`config.mk`:
```
export PLATFORM = asap7
export DESIGN_NAME = updown_counter_mod
export DESIGN_NICKNAME = d
export VERILOG_FILES = /design/src/rtl/updown_counter_mod.sv
export SDC_FILE = /design/constraint.sdc
export NUM_CORES = 1
export LEC_CHECK = 0
export CAP_MARGIN = 20
export CORE_AREA = 2 2 6.1 6.3
export CORNER = TC
export DETAILED_ROUTE_END_ITERATION = 10
export DIE_AREA = 0 0 8.1 8.3
export DONT_BUFFER_PORTS = 1
export GPL_TIMING_DRIVEN = 0
export PLACE_DENSITY = 0.46
export SLEW_MARGIN = 25
export SYNTH_ARGS = -nofsm -noshare
export SYNTH_HDL_FRONTEND = slang
export SYNTH_SLANG_ARGS = --single-unit
```
`constraint.sdc`:
```
# times in ps, capacitances in fF
create_clock -name clk -period 305 [get_ports clk]
set_clock_uncertainty 15 [all_clocks]
set_input_delay 61 -clock clk [delete_from_list [all_inputs] [get_ports clk]]
set_output_delay 61 -clock clk [all_outputs]
set_load 1 [all_outputs]
```
`src/rtl/updown_counter_mod.sv`:
```
// updown_counter_mod: modulo-MODULUS up/down counter with load, cascade tc, wrap pulse and sticky load error.
// Define UDCNT_SAT_EN to saturate at 0 / MODULUS-1 instead of wrapping.
module updown_counter_mod #(
   parameter int WIDTH       = 4,
   parameter int MODULUS     = 16,
   parameter int RESET_VALUE = 0
) (
   input  logic             clk,
   input  logic             rst,
   input  logic             en,
   input  logic             up_dn,
   input  logic             load,
   input  logic [WIDTH-1:0] load_val,
   output logic [WIDTH-1:0] q,
   output logic             tc,
   output logic             wrap,
   output logic             load_err
);
   localparam int MAX_I = MODULUS - 1;
   localparam logic [WIDTH:0] MAX = MAX_I[WIDTH:0];
   localparam logic [WIDTH-1:0] RST_Q = RESET_VALUE[WIDTH-1:0];
`ifdef UDCNT_SAT_EN
   localparam bit SAT = 1'b1;
`else
   localparam bit SAT = 1'b0;
`endif
   // one extra bit keeps MODULUS = 2^WIDTH representable in compares
   logic [WIDTH:0] qx, lx, nxt;
   logic unused_msb;
   assign qx = {1'b0, q};
   assign lx = {1'b0, load_val};
   assign tc = en & ~load & (up_dn ? qx == MAX : qx == '0);
   assign nxt = load ? (lx <= MAX ? lx : MAX) :
                tc   ? (SAT ? qx : (up_dn ? '0 : MAX)) :
                en   ? (up_dn ? qx + 1'b1 : qx - 1'b1) :
                       qx;
   assign unused_msb = nxt[WIDTH];
   always_ff @(posedge clk) begin
      if (rst) begin
         q        <= RST_Q;
         wrap     <= 1'b0;
         load_err <= 1'b0;
      end else begin
         q        <= nxt[WIDTH-1:0];
         wrap     <= tc & ~SAT;
         load_err <= load_err | (load & (lx > MAX));
      end
   end
endmodule

```
`asap7_excerpts/config.mk`:
```
# Some lines of asap7/config.mk
# The design's config.mk overrides what is set with ?=.
export DONT_USE_CELLS          = *x1p*_ASAP7* *xp*_ASAP7*
export DONT_USE_CELLS          += SDF* ICG*
export MIN_ROUTING_LAYER       ?= M2
export MIN_CLK_ROUTING_LAYER   ?= M4
export MAX_ROUTING_LAYER       ?= M7
```
`asap7_excerpts/tech.lef`:
```
# Some lines of asap7/lef/asap7_tech_1x_201209.lef
LAYER M1
  TYPE ROUTING ;
  DIRECTION VERTICAL ;
  PITCH 0.036 ;
  WIDTH 0.018 ;
END M1
LAYER M2
  TYPE ROUTING ;
  DIRECTION HORIZONTAL ;
  WIDTH 0.018 ;
  PITCH 0.045 0.036 ;
END M2
LAYER M3
  TYPE ROUTING ;
  DIRECTION VERTICAL ;
  PITCH 0.036 ;
  WIDTH 0.018 ;
END M3
LAYER M4
  TYPE ROUTING ;
  DIRECTION HORIZONTAL ;
  PITCH 0.048 ;
  WIDTH 0.024 ;
END M4
LAYER M5
  TYPE ROUTING ;
  DIRECTION VERTICAL ;
  PITCH 0.048 ;
  WIDTH 0.024 ;
END M5
LAYER M6
  TYPE ROUTING ;
  DIRECTION HORIZONTAL ;
  PITCH 0.064 ;
  WIDTH 0.032 ;
END M6
LAYER M7
  TYPE ROUTING ;
  DIRECTION VERTICAL ;
  PITCH 0.064 ;
  WIDTH 0.032 ;
  TYPE ROUTING ;
  DIRECTION VERTICAL ;
END M7
# Some lines of asap7/lef/asap7sc7p5t_28_R_1x_220121a.lef
SITE asap7sc7p5t
  CLASS CORE ;
  SIZE 0.054 BY 0.270 ;
END asap7sc7p5t
```
`asap7_excerpts/setRC.tcl`:
```
# Some lines of asap7/setRC.tcl
# Resistance in kohm and capacitance in fF, per um of wire. Final timing uses extracted values instead.
set_layer_rc -layer M2 -resistance 4.62311E-02 -capacitance 1.84542E-01
set_layer_rc -layer M3 -resistance 3.63251E-02 -capacitance 1.53955E-01
set_layer_rc -layer M4 -resistance 2.03083E-02 -capacitance 1.89434E-01
set_layer_rc -layer M5 -resistance 1.93005E-02 -capacitance 1.71593E-01
set_layer_rc -layer M6 -resistance 1.18619E-02 -capacitance 1.76146E-01
set_layer_rc -layer M7 -resistance 1.25311E-02 -capacitance 1.47030E-01
set_wire_rc -signal -resistance 3.23151E-02 -capacitance 1.73323E-01
set_wire_rc -clock -resistance 5.13971E-02 -capacitance 1.44549E-01
```
`asap7_excerpts/cells.lib`:
```
/* Parts of the Liberty data used for synthesis and timing (excerpt, values as in the source). It
   holds, for a selection of cell families, the type with the most total area after synthesis (run
   1). It also covers part of the worst setup path after layout (run 1). Some of that path's arcs
   have their delay table, in full. The other tables are samples, cut to their first index points.
   Units and nominal conditions, the same in each file, are given once. Everything else is left out.
   */
/* asap7/lib/NLDM/asap7sc7p5t_AO_RVT_TT_nldm_211120.lib.gz */
library (asap7sc7p5t_AO_RVT_TT_nldm_211120) {
  delay_model : table_lookup;
  capacitive_load_unit (1,ff);
  leakage_power_unit : "1pW";
  time_unit : "1ps";
  voltage_unit : "1V";
  nom_temperature : 25;
  nom_voltage : 0.7;
  operating_conditions (PVT_0P7V_25C) {
    process : 1;
    temperature : 25;
    voltage : 0.7;
  }
  lu_table_template (delay_template_7x7_x1) {
    variable_1 : input_net_transition;
    variable_2 : total_output_net_capacitance;
  }
  cell (AO21x1_ASAP7_75t_R) {
    area : 0.08748;
    leakage_power () {
      value : 121.333;
    }
    pin (Y) {
      direction : output;
      function : "(A1 * A2) + (B)";
      max_capacitance : 46.08;
      timing () {
        related_pin : "A2";
        timing_sense : positive_unate;
        timing_type : combinational;
        cell_rise (delay_template_7x7_x1) {
          index_1 ("5, 10, 20, 40, 80, 160, 320");
          index_2 ("0.72, 1.44, 2.88, 5.76, 11.52, 23.04, 46.08");
          values ( \
            "16.8038, 20.1051, 26.1078, 37.6107, 60.3662, 105.754, 196.461", \
            "18.3292, 21.6238, 27.6304, 39.1432, 61.905, 107.305, 198.041", \
            "21.2231, 24.5057, 30.5382, 42.0399, 64.8235, 110.225, 200.943", \
            "25.2341, 28.6033, 34.7902, 46.37, 69.168, 114.581, 205.303", \
            "30.7877, 34.2057, 40.339, 51.9906, 75.0325, 120.461, 211.18", \
            "38.0617, 41.5957, 47.7751, 59.34, 82.2048, 127.989, 218.891", \
            "47.2921, 51.3045, 57.6855, 69.2553, 92.0466, 137.555, 229.176" \
          );
        }
      }
    }
    pin (A1) {
      direction : input;
      capacitance : 0.556025;
    }
    pin (A2) {
      direction : input;
      capacitance : 0.57002;
    }
    pin (B) {
      direction : input;
      capacitance : 0.570737;
    }
  }
}
/* asap7/lib/NLDM/asap7sc7p5t_INVBUF_RVT_TT_nldm_220122.lib.gz */
library (asap7sc7p5t_INVBUF_RVT_TT_nldm_211120) {
  cell (INVx1_ASAP7_75t_R) {
    area : 0.04374;
    leakage_power () {
      value : 51.1588;
    }
    pin (Y) {
      direction : output;
      function : "!A";
      max_capacitance : 46.08;
    }
    pin (A) {
      direction : input;
      capacitance : 0.619928;
    }
  }
}
/* asap7/lib/NLDM/asap7sc7p5t_SEQ_RVT_TT_nldm_220123.lib */
library (asap7sc7p5t_SEQ_RVT_TT_nldm_220123) {
  power_lut_template (passive_power_template_7x1) {
    variable_1 : input_transition_time;
  }
  cell (DFFHQNx1_ASAP7_75t_R) {
    area : 0.2916;
    leakage_power () {
      value : 229.737;
    }
    pin (QN) {
      direction : output;
      function : "IQN";
      max_capacitance : 46.08;
    }
    pin (CLK) {
      direction : input;
      capacitance : 0.474736;
      internal_power () {
        when : "(!D * !QN)";
        fall_power (passive_power_template_7x1) {
          index_1 ("5, 10");
          values ( \
            "0.573837, 0.570405" \
          );
        }
      }
    }
    pin (D) {
      direction : input;
      capacitance : 0.558822;
    }
    ff (IQN,IQNN) {
      clocked_on : "CLK";
      next_state : "!D";
    }
  }
}
/* asap7/lib/NLDM/asap7sc7p5t_SIMPLE_RVT_TT_nldm_211120.lib.gz */
library (asap7sc7p5t_SIMPLE_RVT_TT_nldm_211120) {
  lu_table_template (delay_template_7x7_x1) {
    variable_1 : input_net_transition;
    variable_2 : total_output_net_capacitance;
  }
  cell (AND2x2_ASAP7_75t_R) {
    area : 0.08748;
    leakage_power () {
      value : 149.786;
    }
    pin (Y) {
      direction : output;
      function : "(A * B)";
      max_capacitance : 92.16;
    }
    pin (A) {
      direction : input;
      capacitance : 0.483326;
    }
    pin (B) {
      direction : input;
      capacitance : 0.526322;
    }
  }
  cell (OR4x1_ASAP7_75t_R) {
    area : 0.10206;
    pin (Y) {
      direction : output;
      function : "(A) + (B) + (C) + (D)";
      max_capacitance : 46.08;
      timing () {
        related_pin : "C";
        timing_sense : positive_unate;
        timing_type : combinational;
        cell_fall (delay_template_7x7_x1) {
          index_1 ("5, 10, 20, 40, 80, 160, 320");
          index_2 ("0.72, 1.44, 2.88, 5.76, 11.52, 23.04, 46.08");
          values ( \
            "35.9731, 40.037, 46.6531, 57.6871, 77.3839, 115.103, 189.812", \
            "37.0221, 41.0928, 47.6996, 58.7343, 78.4318, 116.153, 190.878", \
            "39.0437, 43.1296, 49.7185, 60.7637, 80.4681, 118.192, 192.902", \
            "42.902, 46.9748, 53.553, 64.5761, 84.3151, 121.999, 196.723", \
            "48.9047, 53.1594, 59.9944, 71.2785, 91.1183, 128.847, 203.599", \
            "57.799, 62.252, 69.3914, 80.9664, 101.113, 139.253, 214.079", \
            "72.4638, 77.395, 85.0351, 97.0847, 117.632, 155.857, 231.049" \
          );
        }
      }
    }
    pin (A) {
      direction : input;
      capacitance : 0.596175;
    }
    pin (B) {
      direction : input;
      capacitance : 0.551855;
    }
    pin (C) {
      direction : input;
      capacitance : 0.547777;
    }
    pin (D) {
      direction : input;
      capacitance : 0.567232;
    }
  }
}
```
# --- The excerpt's cells in the synthesized netlist (run 1) ---
synth_cell_usage:
  columns: ["cell", "count", "area_um2"]
  rows:
  - ["DFFHQNx1", 5, 1.458]
  - ["AND2x2", 6, 0.525]
  - ["INVx1", 9, 0.394]
  - ["AO21x1", 4, 0.350]
  - ["OR4x1", 1, 0.102]
  - ["other types (17)", 22, 2.552]
  - ["total", 47, 5.380]

# --- Worst setup path after layout (run 1), arc by arc ---
# With extracted wires. A load is pins plus wire; the timer also models wire resistance, so a delay can differ from the table's value at that load.
layout_launch:
  path_type: "register -> output"
  launch_clk_at_ps: 35.1
layout_arcs:
  columns: ["cell", "arc", "edge_in_out", "wire_delay_in_ps", "input_transition_ps", "fanout", "load_fF", "arc_delay_ps", "t_out_ps"]
  rows:
  - ["DFFHQNx1", "CLK->QN", "rise->fall", 0.0, 11.9, 6, 4.70, 69.0, 104.1]
  - ["OR4x1", "C->Y", "fall->fall", 0.4, 49.0, 1, 0.70, 44.2, 148.7]
  - ["INVx1", "A->Y", "fall->rise", 0.0, 14.0, 1, 0.60, 9.3, 158.1]
  - ["AO21x1", "A2->Y", "rise->rise", 0.0, 9.8, 2, 1.22, 20.5, 178.6]
  - ["AND2x2", "B->Y", "rise->rise", 0.1, 15.2, 1, 1.30, 22.2, 200.9]
layout_path_end:
  arrival_time_ps: 201.1
  required_time_ps: 229.0
  setup_slack_ps: 27.9

==> summary.txt, run 1 <==
WL M2 -> 33 um
Tightest Pin Transition -> 53.89 ps
# setup viols final -> 0
Area of placed instances -> 6.255 um^2
CTS Buffer Depth -> 2
Max Cap Viol -> 0
Hold_sp -> rst
Fmax -> 3609 MHz
Share of cells above drive strength 1 -> 0.4314
Avg WL per Cell -> 1.420 um
Finished Cell Area -> 6.546 um^2
Tcrit/Tclk final -> 0.9086
End of the critical path -> tc
M4 Wirelength -> 17 um
Final Net Count -> 62
Root buffer cell -> BUFx2
Sequential element share of the synthesized area -> 0.2710
Register-to-Register Setup Slack -> 40 ps
Crit path kind -> register to output pin
Storage element area -> 1.458 um^2
Fill cell count -> 94
Mapped Area -> 5.380 um^2
Drt pass-1 iters -> 2
Reg2reg end -> q[1]
First-pass GRT wire length -> 192 um
Hold crit path type -> input pin to register
DR iter-0 viols -> 1
Hold Buf Count CTS -> 0
Relative slew slack -> 0.8316
Mapped Cells -> 47
Die X -> 8.100 um
Crit path from -> q[2]
Worst Setup End Kind -> output pin
Worst reg2reg path depth -> 6
Vias per cell -> 4.716
CTS-repair resized insts -> 0
CTS buffer count -> 3
Startpoint types -> register
Min Hold Slack -> 25.87 ps
Clk pin slew, worst setup/hold paths -> 12 ps
Slowest-stage cell, CP -> DFFHQNx1
Multi-input logic area -> 3.324 um^2
I/O pins -> 16
Post-Route WL -> 115 um
Die Ht -> 8.300 um
Max-slew violation count -> 0
Post-synth cell types -> 22
Pleak -> 4.735 nW
Die area -> 67.23 um^2
Min cycle time layout -> 277.1 ps
Synthesized flop and latch total -> 5
Warning count from the yosys run -> 1
Status -> complete, no violations
Core area -> 16.18 um^2
Syn_nets -> 57
CTS tree -> built
R2R Path Start -> q[0]
Congestion Overflow GR -> 0
Hold Vio Cnt, Final -> 0
Placed instance count -> 77
Pwr dens -> 9153 mW/mm^2
Cells along the critical path -> OR4x1 -> INVx1 -> AO21x1 -> AND2x2
M3 wire length -> 51 um
Total power -> 0.05992 mW
RSZ-0062 raised after global routing -> no
Drt drc -> 0
FP Rows -> 15
Pin count of the biggest net entering global routing -> 7
Non-filler instance count after layout -> 81
CTS H-tree depth -> 1
Worst Path Max Fanout -> 6
Final Wtd Congestion -> 0.4681
TNS Setup -> 0 ps
Post-route ant nets -> 0
CP required -> 229 ps
Vias -> 382
Number of global-route vias before repair -> 401
Synth Area per Inst -> 0.1145 um^2
Total setup buffers inserted after CTS -> 0
Overall routing resource usage -> 0.02370
Critical path arrival -> 201 ps
Starting Density -> 0.3324
Sink Count -> 5
VDD IR max -> 2.266 mV
Layout overhead on the synthesized area -> 21.68%
Diodes inserted -> 0
Worst skew pair latency -> 35 ps
Hpwl dp -> 102.5 um
Largest incremental delay on the critical path -> 69 ps
Port bufs -> 0
layout by cell type, fill, tap and decap left out:
master    instances
AND5x1            1
XNOR2x2           1
XOR2x2            2
INVx4             1
OA211x2           3
OA21x2            2
XNOR2x1           1
AO21x1            4
NAND2x1           1
AND2x4            1
AO221x1           1
OR2x2             1
AND2x2            6
BUFx2             5
NOR2x1            1
INVx1             9
TIELOx1           1
OR4x1             1
OR3x1             1
AND3x1            2
DFFHQNx1          5
FAx1              1
power breakdown:
group | switching (mW) | internal (mW)
sequential | 0.00186 | 0.0213
clock | 0.00785 | 0.0131
combinational | 0.00630 | 0.00945
total | 0.0160 | 0.0439
stage by stage:
stage,worst slack [ps],util
2_1_floorplan,48.64,-
3_3_place_gp,36.43,0.3865
3_5_place_dp,35.73,0.3865
4_1_cts,25.92,0.4045
5_1_grt,19.82,0.4045
6_report,27.89,0.4045
logic make-up (layout without fill, tap and decap cells):
family | Yosys count | in the layout | share of synthesized area
xor gates and xnor gates | 4 | 4 | 0.1220
adders and majority gates | 1 | 1 | 0.03794
other | 1 | 1 | 0.008130
AOI/OAI and AO/OA | 10 | 10 | 0.1951
buffers and inverters | 11 | 15 | 0.1030
DFF | 5 | 5 | 0.2710
and+or+nand+nor | 15 | 15 | 0.2629
how the worst min path moves through the flow:
stage                     endpoint  slack [ps]  depth (start not counted)
after floorplan               wrap          60                          2
after global routing          q[2]          27                          1
after detailed placement      wrap          66                          2
after CTS                     wrap          26                          2
final                         wrap          26                          2
after global placement        wrap          64                          2
cell usage after synthesis, drive strengths merged:
library cell,n,share of area
INV,10,0.089
AND2,7,0.12
DFFHQN,5,0.27
AO21,4,0.065
OA211,3,0.065
AND3,2,0.033
OA21,2,0.038
XNOR2,2,0.062
XOR2,2,0.060
AND5,1,0.022
AO221,1,0.027
BUF,1,0.014
FA,1,0.038
NAND2,1,0.016
NOR2,1,0.016
OR2,1,0.016
OR3,1,0.016
OR4,1,0.019
TIELO,1,0.0081
cell type report:
type | instances | share of cell area
tie | 1 | 0.006682
inverter | 10 | 0.07350
multi-input combinational | 30 | 0.5078
buffer | 1 | 0.01114
clock buffer | 4 | 0.04454
sequential | 5 | 0.2227
tap | 30 | 0.1336
sequential cells by signal (all words and copies together), names as in the netlist:
name  cells
wrap      1
q         4
critical path, delay by kind of cell (launching register included):
family                 cells  cell delay [ps]
and+or+nand+nor            2               66
buffers and inverters      1                9
AOI/OAI and AO/OA          1               21
DFF                        1               69
metal layers:
metal  up-vias  GRT usage  share of wire
M1         155          -              -
M2         183    0.03472           0.29
M3          32    0.04410           0.44
M4          12    0.02400           0.15
M5           0    0.01556           0.10
M6           0          0              0
M7           -          0              0
(Power assumes the default switching activity.)
==> run 2: changes to the inputs <==
--- a/config.mk
+++ b/config.mk
@@ -12,7 +12,7 @@
 export DIE_AREA = 0 0 8.1 8.3
 export DONT_BUFFER_PORTS = 1
 export GPL_TIMING_DRIVEN = 0
-export PLACE_DENSITY = 0.46
+export PLACE_DENSITY = 0.48
 export SLEW_MARGIN = 25
 export SYNTH_ARGS = -nofsm -noshare
 export SYNTH_HDL_FRONTEND = slang
==> constraint.sdc (replaced) <==
# times in ps, capacitances in fF
create_clock -name clk -period 250 [get_ports clk]
set_clock_uncertainty 15 [all_clocks]
set_input_delay 50 -clock clk [delete_from_list [all_inputs] [get_ports clk]]
set_output_delay 50 -clock clk [all_outputs]
set_load 1 [all_outputs]
==> run 2 against run 1 <==
Net effect:
- the flow now finishes with violations (setup timing)
- wire length shrank 3.5%
- clock power increased by 24%
- register-to-register slack worse by 37 ps
- via count is 0.26% lower
- die area is the same
- utilization up 1.3 points
- cell count increased by 2.5%
==> summary.txt, run 2 (same netlist as run 1, synthesis figures left out) <==
Status -> finished, violations left (was complete, no violations)
Failing checks -> setup timing
WL M2 -> 34 um (was 33 um)
Share of cells above drive strength 1 -> 0.4906 (was 0.4314)
Overall routing resource usage -> 0.02254 (was 0.02370)
Setup slack after layout -> -13.11 ps (was 27.89 ps)
Max-slew violation count -> 0 (unchanged)
Min cycle time layout -> 263.1 ps
Fmax -> 3801 MHz
TNS Setup -> -13.11 ps (was 0 ps)
Number of global-route vias before repair -> 407 (was 401)
Sink Count -> 5 (unchanged)
VDD IR max -> 2.999 mV (was 2.266 mV)
Relative slew slack -> 0.8303 (was 0.8316)
Hold crit path type -> input pin to register (unchanged)
Critical path arrival -> 198 ps (was 201 ps)
RSZ-0062 raised after global routing -> yes (was no)
Worst Setup End Kind -> output pin (unchanged)
Layout overhead on the synthesized area -> 25.47% (was 21.68%)
CTS Buffer Depth -> 2 (unchanged)
Die area -> 67.23 um^2 (unchanged)
Clk pin slew, worst setup/hold paths -> 13 ps (was 12 ps)
Startpoint types -> register (unchanged)
Die X -> 8.100 um (unchanged)
DR iter-0 viols -> 5 (was 1)
Tightest Pin Transition -> 54.32 ps (was 53.89 ps)
Diodes inserted -> 0 (unchanged)
CP delay by family, top -> flip-flops (unchanged)
Final Net Count -> 64 (was 62)
CP bufs+invs -> 1 (unchanged)
Port bufs -> 0 (unchanged)
Final Wtd Congestion -> 0.4648 (was 0.4681)
CP required -> 185 ps (was 229 ps)
I/O pins -> 16 (unchanged)
Congestion Overflow GR -> 0 (unchanged)
Post-route ant nets -> 0 (unchanged)
Total power -> 0.07488 mW (was 0.05992 mW)
# setup viols final -> 1 (was 0)
M4 Wirelength -> 10 um (was 17 um)
Hold Vio Cnt, Final -> 0 (unchanged)
CTS H-tree depth -> 1 (unchanged)
Root buffer cell -> BUFx2 (unchanged)
Die Ht -> 8.300 um (unchanged)
CTS tree -> built (unchanged)
Vias per cell -> 4.590 (was 4.716)
First-pass GRT wire length -> 188 um (was 192 um)
Slowest-stage cell, CP -> DFFHQNx1 (unchanged)
Avg WL per Cell -> 1.337 um (was 1.420 um)
M3 wire length -> 51 um (unchanged)
Leading cell types in the layout, fill and taps excluded -> INVx1, AND2x2, BUFx2, DFFHQNx1, AO21x1 (unchanged)
Worst skew pair latency -> 36 ps (was 35 ps)
Starting Density -> 0.3324 (unchanged)
Pin count of the biggest net entering global routing -> 7 (unchanged)
Crit path kind -> register to output pin (unchanged)
Pwr dens -> 11090 mW/mm^2 (was 9153 mW/mm^2)
Cells along the critical path -> OR4x1 -> INVx1 -> AO21x1 -> AND2x2 (unchanged)
Tcrit/Tclk final -> 1.052
Post-Route WL -> 111 um (was 115 um)
Core area -> 16.18 um^2 (unchanged)
Worst Path Max Fanout -> 6 (unchanged)
Pleak -> 5.064 nW (was 4.735 nW)
Top reg by flops -> q (unchanged)
Drt drc -> 0 (unchanged)
Max Cap Viol -> 0 (unchanged)
Max FFs per register -> 4 (unchanged)
FP Rows -> 15 (unchanged)
CTS buffer count -> 3 (unchanged)
Hpwl dp -> 99.40 um (was 102.5 um)
Top flop regs -> q (4), wrap (1) (unchanged)
Vias -> 381 (was 382)
Largest incremental delay on the critical path -> 69 ps (about the same)
Drt pass-1 iters -> 2 (unchanged)
Most common cell after layout, fill and taps aside -> INVx1 (unchanged)
## run 2: cell count changes in the layout (fill, tap and decap cells not counted), sizes merged
cell | before | now
BUF | 5 | 7
## run 2: path summary, 6_finish.rpt
kind | startpoint | to | slack [ps] | cells after the start
worst max-delay path | q[0] | tc | -13 | 4
worst min-delay path | rst | wrap | 15 | 2
worst max register to register | q[0] | q[1] | 3 | 6
worst min register to register | q[2] | wrap | 87 | 3
## run 2: worst register-to-register path, delay by kind of cell (launching register included)
| kind | cells | stage delay [ps] |
|---|---|---|
| AO/OA/AOI/OAI | 2 | 60 |
| buffers and inverters | 1 | 22 |
| AND/OR/NAND/NOR | 2 | 31 |
| adder cells (fa/ha/maj) | 1 | 48 |
| flip-flops | 1 | 69 |
## run 2: stage by stage
| step | instance area [um^2] | utilization | hold WS (ps) | std cells | setup slack (ps) |
|---|---|---|---|---|---|
| 2_1_floorplan | 5.395 | - | 49.02 | 47 | 2.010 |
| 3_3_place_gp | 6.269 | 0.3874 | 53.20 | 77 | -8.703 |
| 3_5_place_dp | 6.269 | 0.3874 | 55.04 | 77 | -9.138 |
| 4_1_cts | 6.751 | 0.4171 | 14.50 | 83 | -14.67 |
| 5_1_grt | 6.751 | 0.4171 | 14.82 | 83 | -21.65 |
| 6_report | 6.751 | 0.4171 | 14.61 | 83 | -13.11 |
## run 2: layout make-up
| cell class | count | area (um^2) |
|---|---|---|
| timing repair buffer | 2 | 0.1750 |
| fill | 90 | 9.433 |
| buffer | 1 | 0.07290 |
| multi-input combinational | 30 | 3.324 |
| clock buffer | 4 | 0.2916 |
| tie | 1 | 0.04374 |
| tap | 30 | 0.8748 |
| inverter | 10 | 0.5103 |
| sequential | 5 | 1.458 |
## run 2: what timing repair did
action,4_1_cts,5_1_grt
setup buffers,2,0
hold buffers,0,0
pin swaps,4,2
gates resized for setup,1,0
setup endpoints to repair,3,3
## run 2: routing by layer
layer / part of all wire / global-route usage / vias up
M3: 0.46 / 0.04596 / 19
M6: 0 / 0 / 0
M1: - / - / 158
M5: 0.14 / 0.01680 / 0
M2: 0.31 / 0.03257 / 190
M7: 0 / 0 / -
M4: 0.090 / 0.01620 / 14
## run 2: where the power goes
group	switching, mW	internal, mW	total [mW]
logic	0.00828	0.0125	0.0208
clock network	0.0101	0.0160	0.0261
registers	0.00193	0.0260	0.0280
==> run 3: changes to the inputs <==
--- a/config.mk
+++ b/config.mk
@@ -5,6 +5,7 @@
 export SDC_FILE = /design/constraint.sdc
 export NUM_CORES = 1
 export LEC_CHECK = 0
+export ABC_AREA = 1
 export CAP_MARGIN = 20
 export CORE_AREA = 2 2 6.1 6.3
 export CORNER = TC
@@ -12,7 +13,7 @@
 export DIE_AREA = 0 0 8.1 8.3
 export DONT_BUFFER_PORTS = 1
 export GPL_TIMING_DRIVEN = 0
-export PLACE_DENSITY = 0.48
+export PLACE_DENSITY = 0.53
 export SLEW_MARGIN = 25
 export SYNTH_ARGS = -nofsm -noshare
 export SYNTH_HDL_FRONTEND = slang
==> run 3 against run 2 <==
Net effect:
- the flow still finishes with violations (setup timing)
- clock power is 2% lower
- critical path depth is 3 higher
- sequential cell count stayed put
- sequential power hardly changed
- cell count is 14% higher
- first-iteration DRC count is 100% higher
- utilization is 8.5 points higher
- area after synthesis is 14% higher
- critical path type is now register to register
==> summary.txt, run 3 <==
Congestion Overflow GR -> 0 (unchanged)
Layout overhead on the synthesized area -> 31.99% (was 25.47%)
Top reg by flops -> q (unchanged)
Sequential element share of the synthesized area -> 0.2370 (was 0.2710)
Share of cells above drive strength 1 -> 0.4000 (was 0.4906)
CTS H-tree depth -> 1 (unchanged)
Hold Vio Cnt, Final -> 0 (unchanged)
Top flop regs -> q (4), wrap (1) (unchanged)
Die X -> 8.100 um (unchanged)
Top cell type's share of synthesized area -> 0.2370 (was 0.2710)
Mapped Cells -> 53 (was 47)
Avg WL per Cell -> 1.305 um (was 1.337 um)
Total power -> 0.08049 mW (was 0.07488 mW)
Failing checks -> setup timing (unchanged)
Crit path kind -> register to register (was register to output pin)
CTS Buffer Depth -> 2 (unchanged)
Leading cell types in the layout, fill and taps excluded -> INVx1, BUFx3, BUFx2 (was INVx1, AND2x2, BUFx2, DFFHQNx1, AO21x1)
Fmax -> 3948 MHz (was 3801 MHz)
Asr flop ratio synth -> 0 (unchanged)
Setup slack after layout -> -3.298 ps (was -13.11 ps)
Die area -> 67.23 um^2 (unchanged)
CP required -> 260 ps (was 185 ps)
Post-synth cell types -> 25 (was 22)
Port bufs -> 0 (unchanged)
TNS Setup -> -5.987 ps (was -13.11 ps)
DR iter-0 viols -> 10 (was 5)
Post-Route WL -> 124 um (was 111 um)
Critical path arrival -> 264 ps (was 198 ps)
Number of global-route vias before repair -> 458 (was 407)
Startpoint types -> register (unchanged)
Relative slew slack -> 0.8336 (was 0.8303)
CTS buffer count -> 3 (unchanged)
Warning count from the yosys run -> 1 (unchanged)
Max-slew violation count -> 0 (unchanged)
VDD IR max -> 2.124 mV (was 2.999 mV)
Clk pin slew, worst setup/hold paths -> 12 ps (was 13 ps)
Diodes inserted -> 0 (unchanged)
Sink Count -> 5 (unchanged)
Post-route ant nets -> 0 (unchanged)
Root buffer cell -> BUFx2 (unchanged)
Synth Area per Inst -> 0.1161 um^2 (was 0.1145 um^2)
Most common cell after layout, fill and taps aside -> INVx1 (unchanged)
Dominant register cell in the synthesized netlist -> DFFHQNx1 (unchanged)
RSZ-0062 raised after global routing -> yes (unchanged)
Hpwl dp -> 106.1 um (was 99.40 um)
Worst Path Max Fanout -> 3 (was 6)
Overall routing resource usage -> 0.02505 (was 0.02254)
Place WS -> -5.971 ps (was -9.138 ps)
Core area -> 16.18 um^2 (unchanged)
Synth cell count leaders -> INVx1, AND3x1, DFFHQNx1 (was INVx1, AND2x2, DFFHQNx1)
CTS tree -> built (unchanged)
Final Net Count -> 76 (was 64)
Pleak -> 6.404 nW (was 5.064 nW)
Vias per cell -> 4.421 (was 4.590)
Finished Cell Area -> 8.121 um^2 (was 6.751 um^2)
FP Rows -> 15 (unchanged)
Min Hold Slack -> 4.246 ps (was 14.61 ps)
Pin count of the biggest net entering global routing -> 8 (was 7)
First-pass GRT wire length -> 206 um (was 188 um)
WL M2 -> 42 um (was 34 um)
Max Cap Viol -> 0 (unchanged)
Max FFs per register -> 4 (unchanged)
Tightest Pin Transition -> 53.25 ps (was 54.32 ps)
Drt drc -> 0 (unchanged)
Vias -> 420 (was 381)
Tcrit/Tclk final -> 1.013 (was 1.052)
Drt pass-1 iters -> 2 (unchanged)
Worst skew pair latency -> 35 ps (was 36 ps)
Worst Setup End Kind -> register (was output pin)
Cell taking the most area after synthesis -> DFFHQNx1 (unchanged)
Hold crit path type -> input pin to register (unchanged)
Syn_nets -> 63 (was 57)
Mapped Area -> 6.153 um^2 (was 5.380 um^2)
Pwr dens -> 9912 mW/mm^2 (was 11090 mW/mm^2)
M3 wire length -> 56 um (was 51 um)
Synthesized flop and latch total -> 5 (unchanged)
Die Ht -> 8.300 um (unchanged)
Min cycle time layout -> 253.3 ps (was 263.1 ps)
Synth area leaders -> DFFHQNx1, INVx1, AOI21x1 (was DFFHQNx1, AND2x2, INVx1)
Area of placed instances -> 7.057 um^2 (was 6.269 um^2)
Final Wtd Congestion -> 0.5067 (was 0.4648)
M4 Wirelength -> 10 um (unchanged)
I/O pins -> 16 (unchanged)
Starting Density -> 0.3802 (was 0.3324)
Count leader, synth -> INVx1 (unchanged)
# setup viols final -> 2 (was 1)
Status -> finished, violations left (unchanged)
## run 3: per-layer routing
metal	track usage	share of wire
M4	0.008998	0.081
M7	0	0
M3	0.04921	0.45
M2	0.04143	0.34
M5	0.02427	0.11
M6	0	0
## run 3: area by class of cell
| type | count | area (um^2) |
|---|---|---|
| Fill cell | 97 | 8.063 |
| Multi-Input combinational cell | 30 | 3.689 |
| Sequential cell | 5 | 1.473 |
| Tap cell | 30 | 0.8748 |
| Timing Repair Buffer | 8 | 0.7436 |
| Inverter | 14 | 0.6998 |
| Buffer | 3 | 0.3062 |
| Clock buffer | 4 | 0.2916 |
| Tie cell | 1 | 0.04374 |
## run 3: kinds of logic after synthesis
logic type                 share of synthesized area
other                                       0.007109
DFF                                           0.2370
buffers and inverters                         0.1540
and+or+nand+nor                               0.2654
adders and majority gates                    0.03318
AOI/OAI and AO/OA                             0.2204
xor gates and xnor gates                     0.08294
## run 3: power by group
group          total [mW]  internal, mW  switching [mW]  leakage [nW]
sequential         0.0280        0.0260         0.00200          1.18
clock              0.0256        0.0160         0.00962         0.273
combinational      0.0269        0.0137          0.0132          4.95
total              0.0805        0.0557          0.0248          6.40
## run 3: final timing paths
path | startpoint | endpoint | slack [ps] | cells after the start
setup / recovery | q[1] | q[2] | -3 | 7
hold / removal | load_val[0] | q[0] | 4 | 2
setup reg to reg | q[1] | q[2] | -3 | 7
hold reg to reg | q[0] | q[0] | 82 | 4
## run 3: per-stage QoR
stage,std cells,utilization
after floorplan,53,-
after global placement,83,0.4360
after detailed placement,83,0.4360
after CTS,94,0.4964
final,95,0.5018
after global routing,95,0.5018
## run 3: critical path: stages, from the launching register on
cell	delay, ps
DFFHQNx2	73
BUFx6f	28
INVx5	9
FAx1	18
XOR2x2	40
XOR2x1	20
AND2x2	20
OA21x2	20
## run 3: timing repair
| item | CTS | global route |
|---|---|---|
| pin swaps | 5 | 1 |
| gates resized for setup | 4 | 0 |
| hold buffers | 1 | 0 |
| endpoints found under the hold margin | 3 | 0 |
| setup buffers | 6 | 1 |
| endpoints found under the setup margin | 2 | 2 |
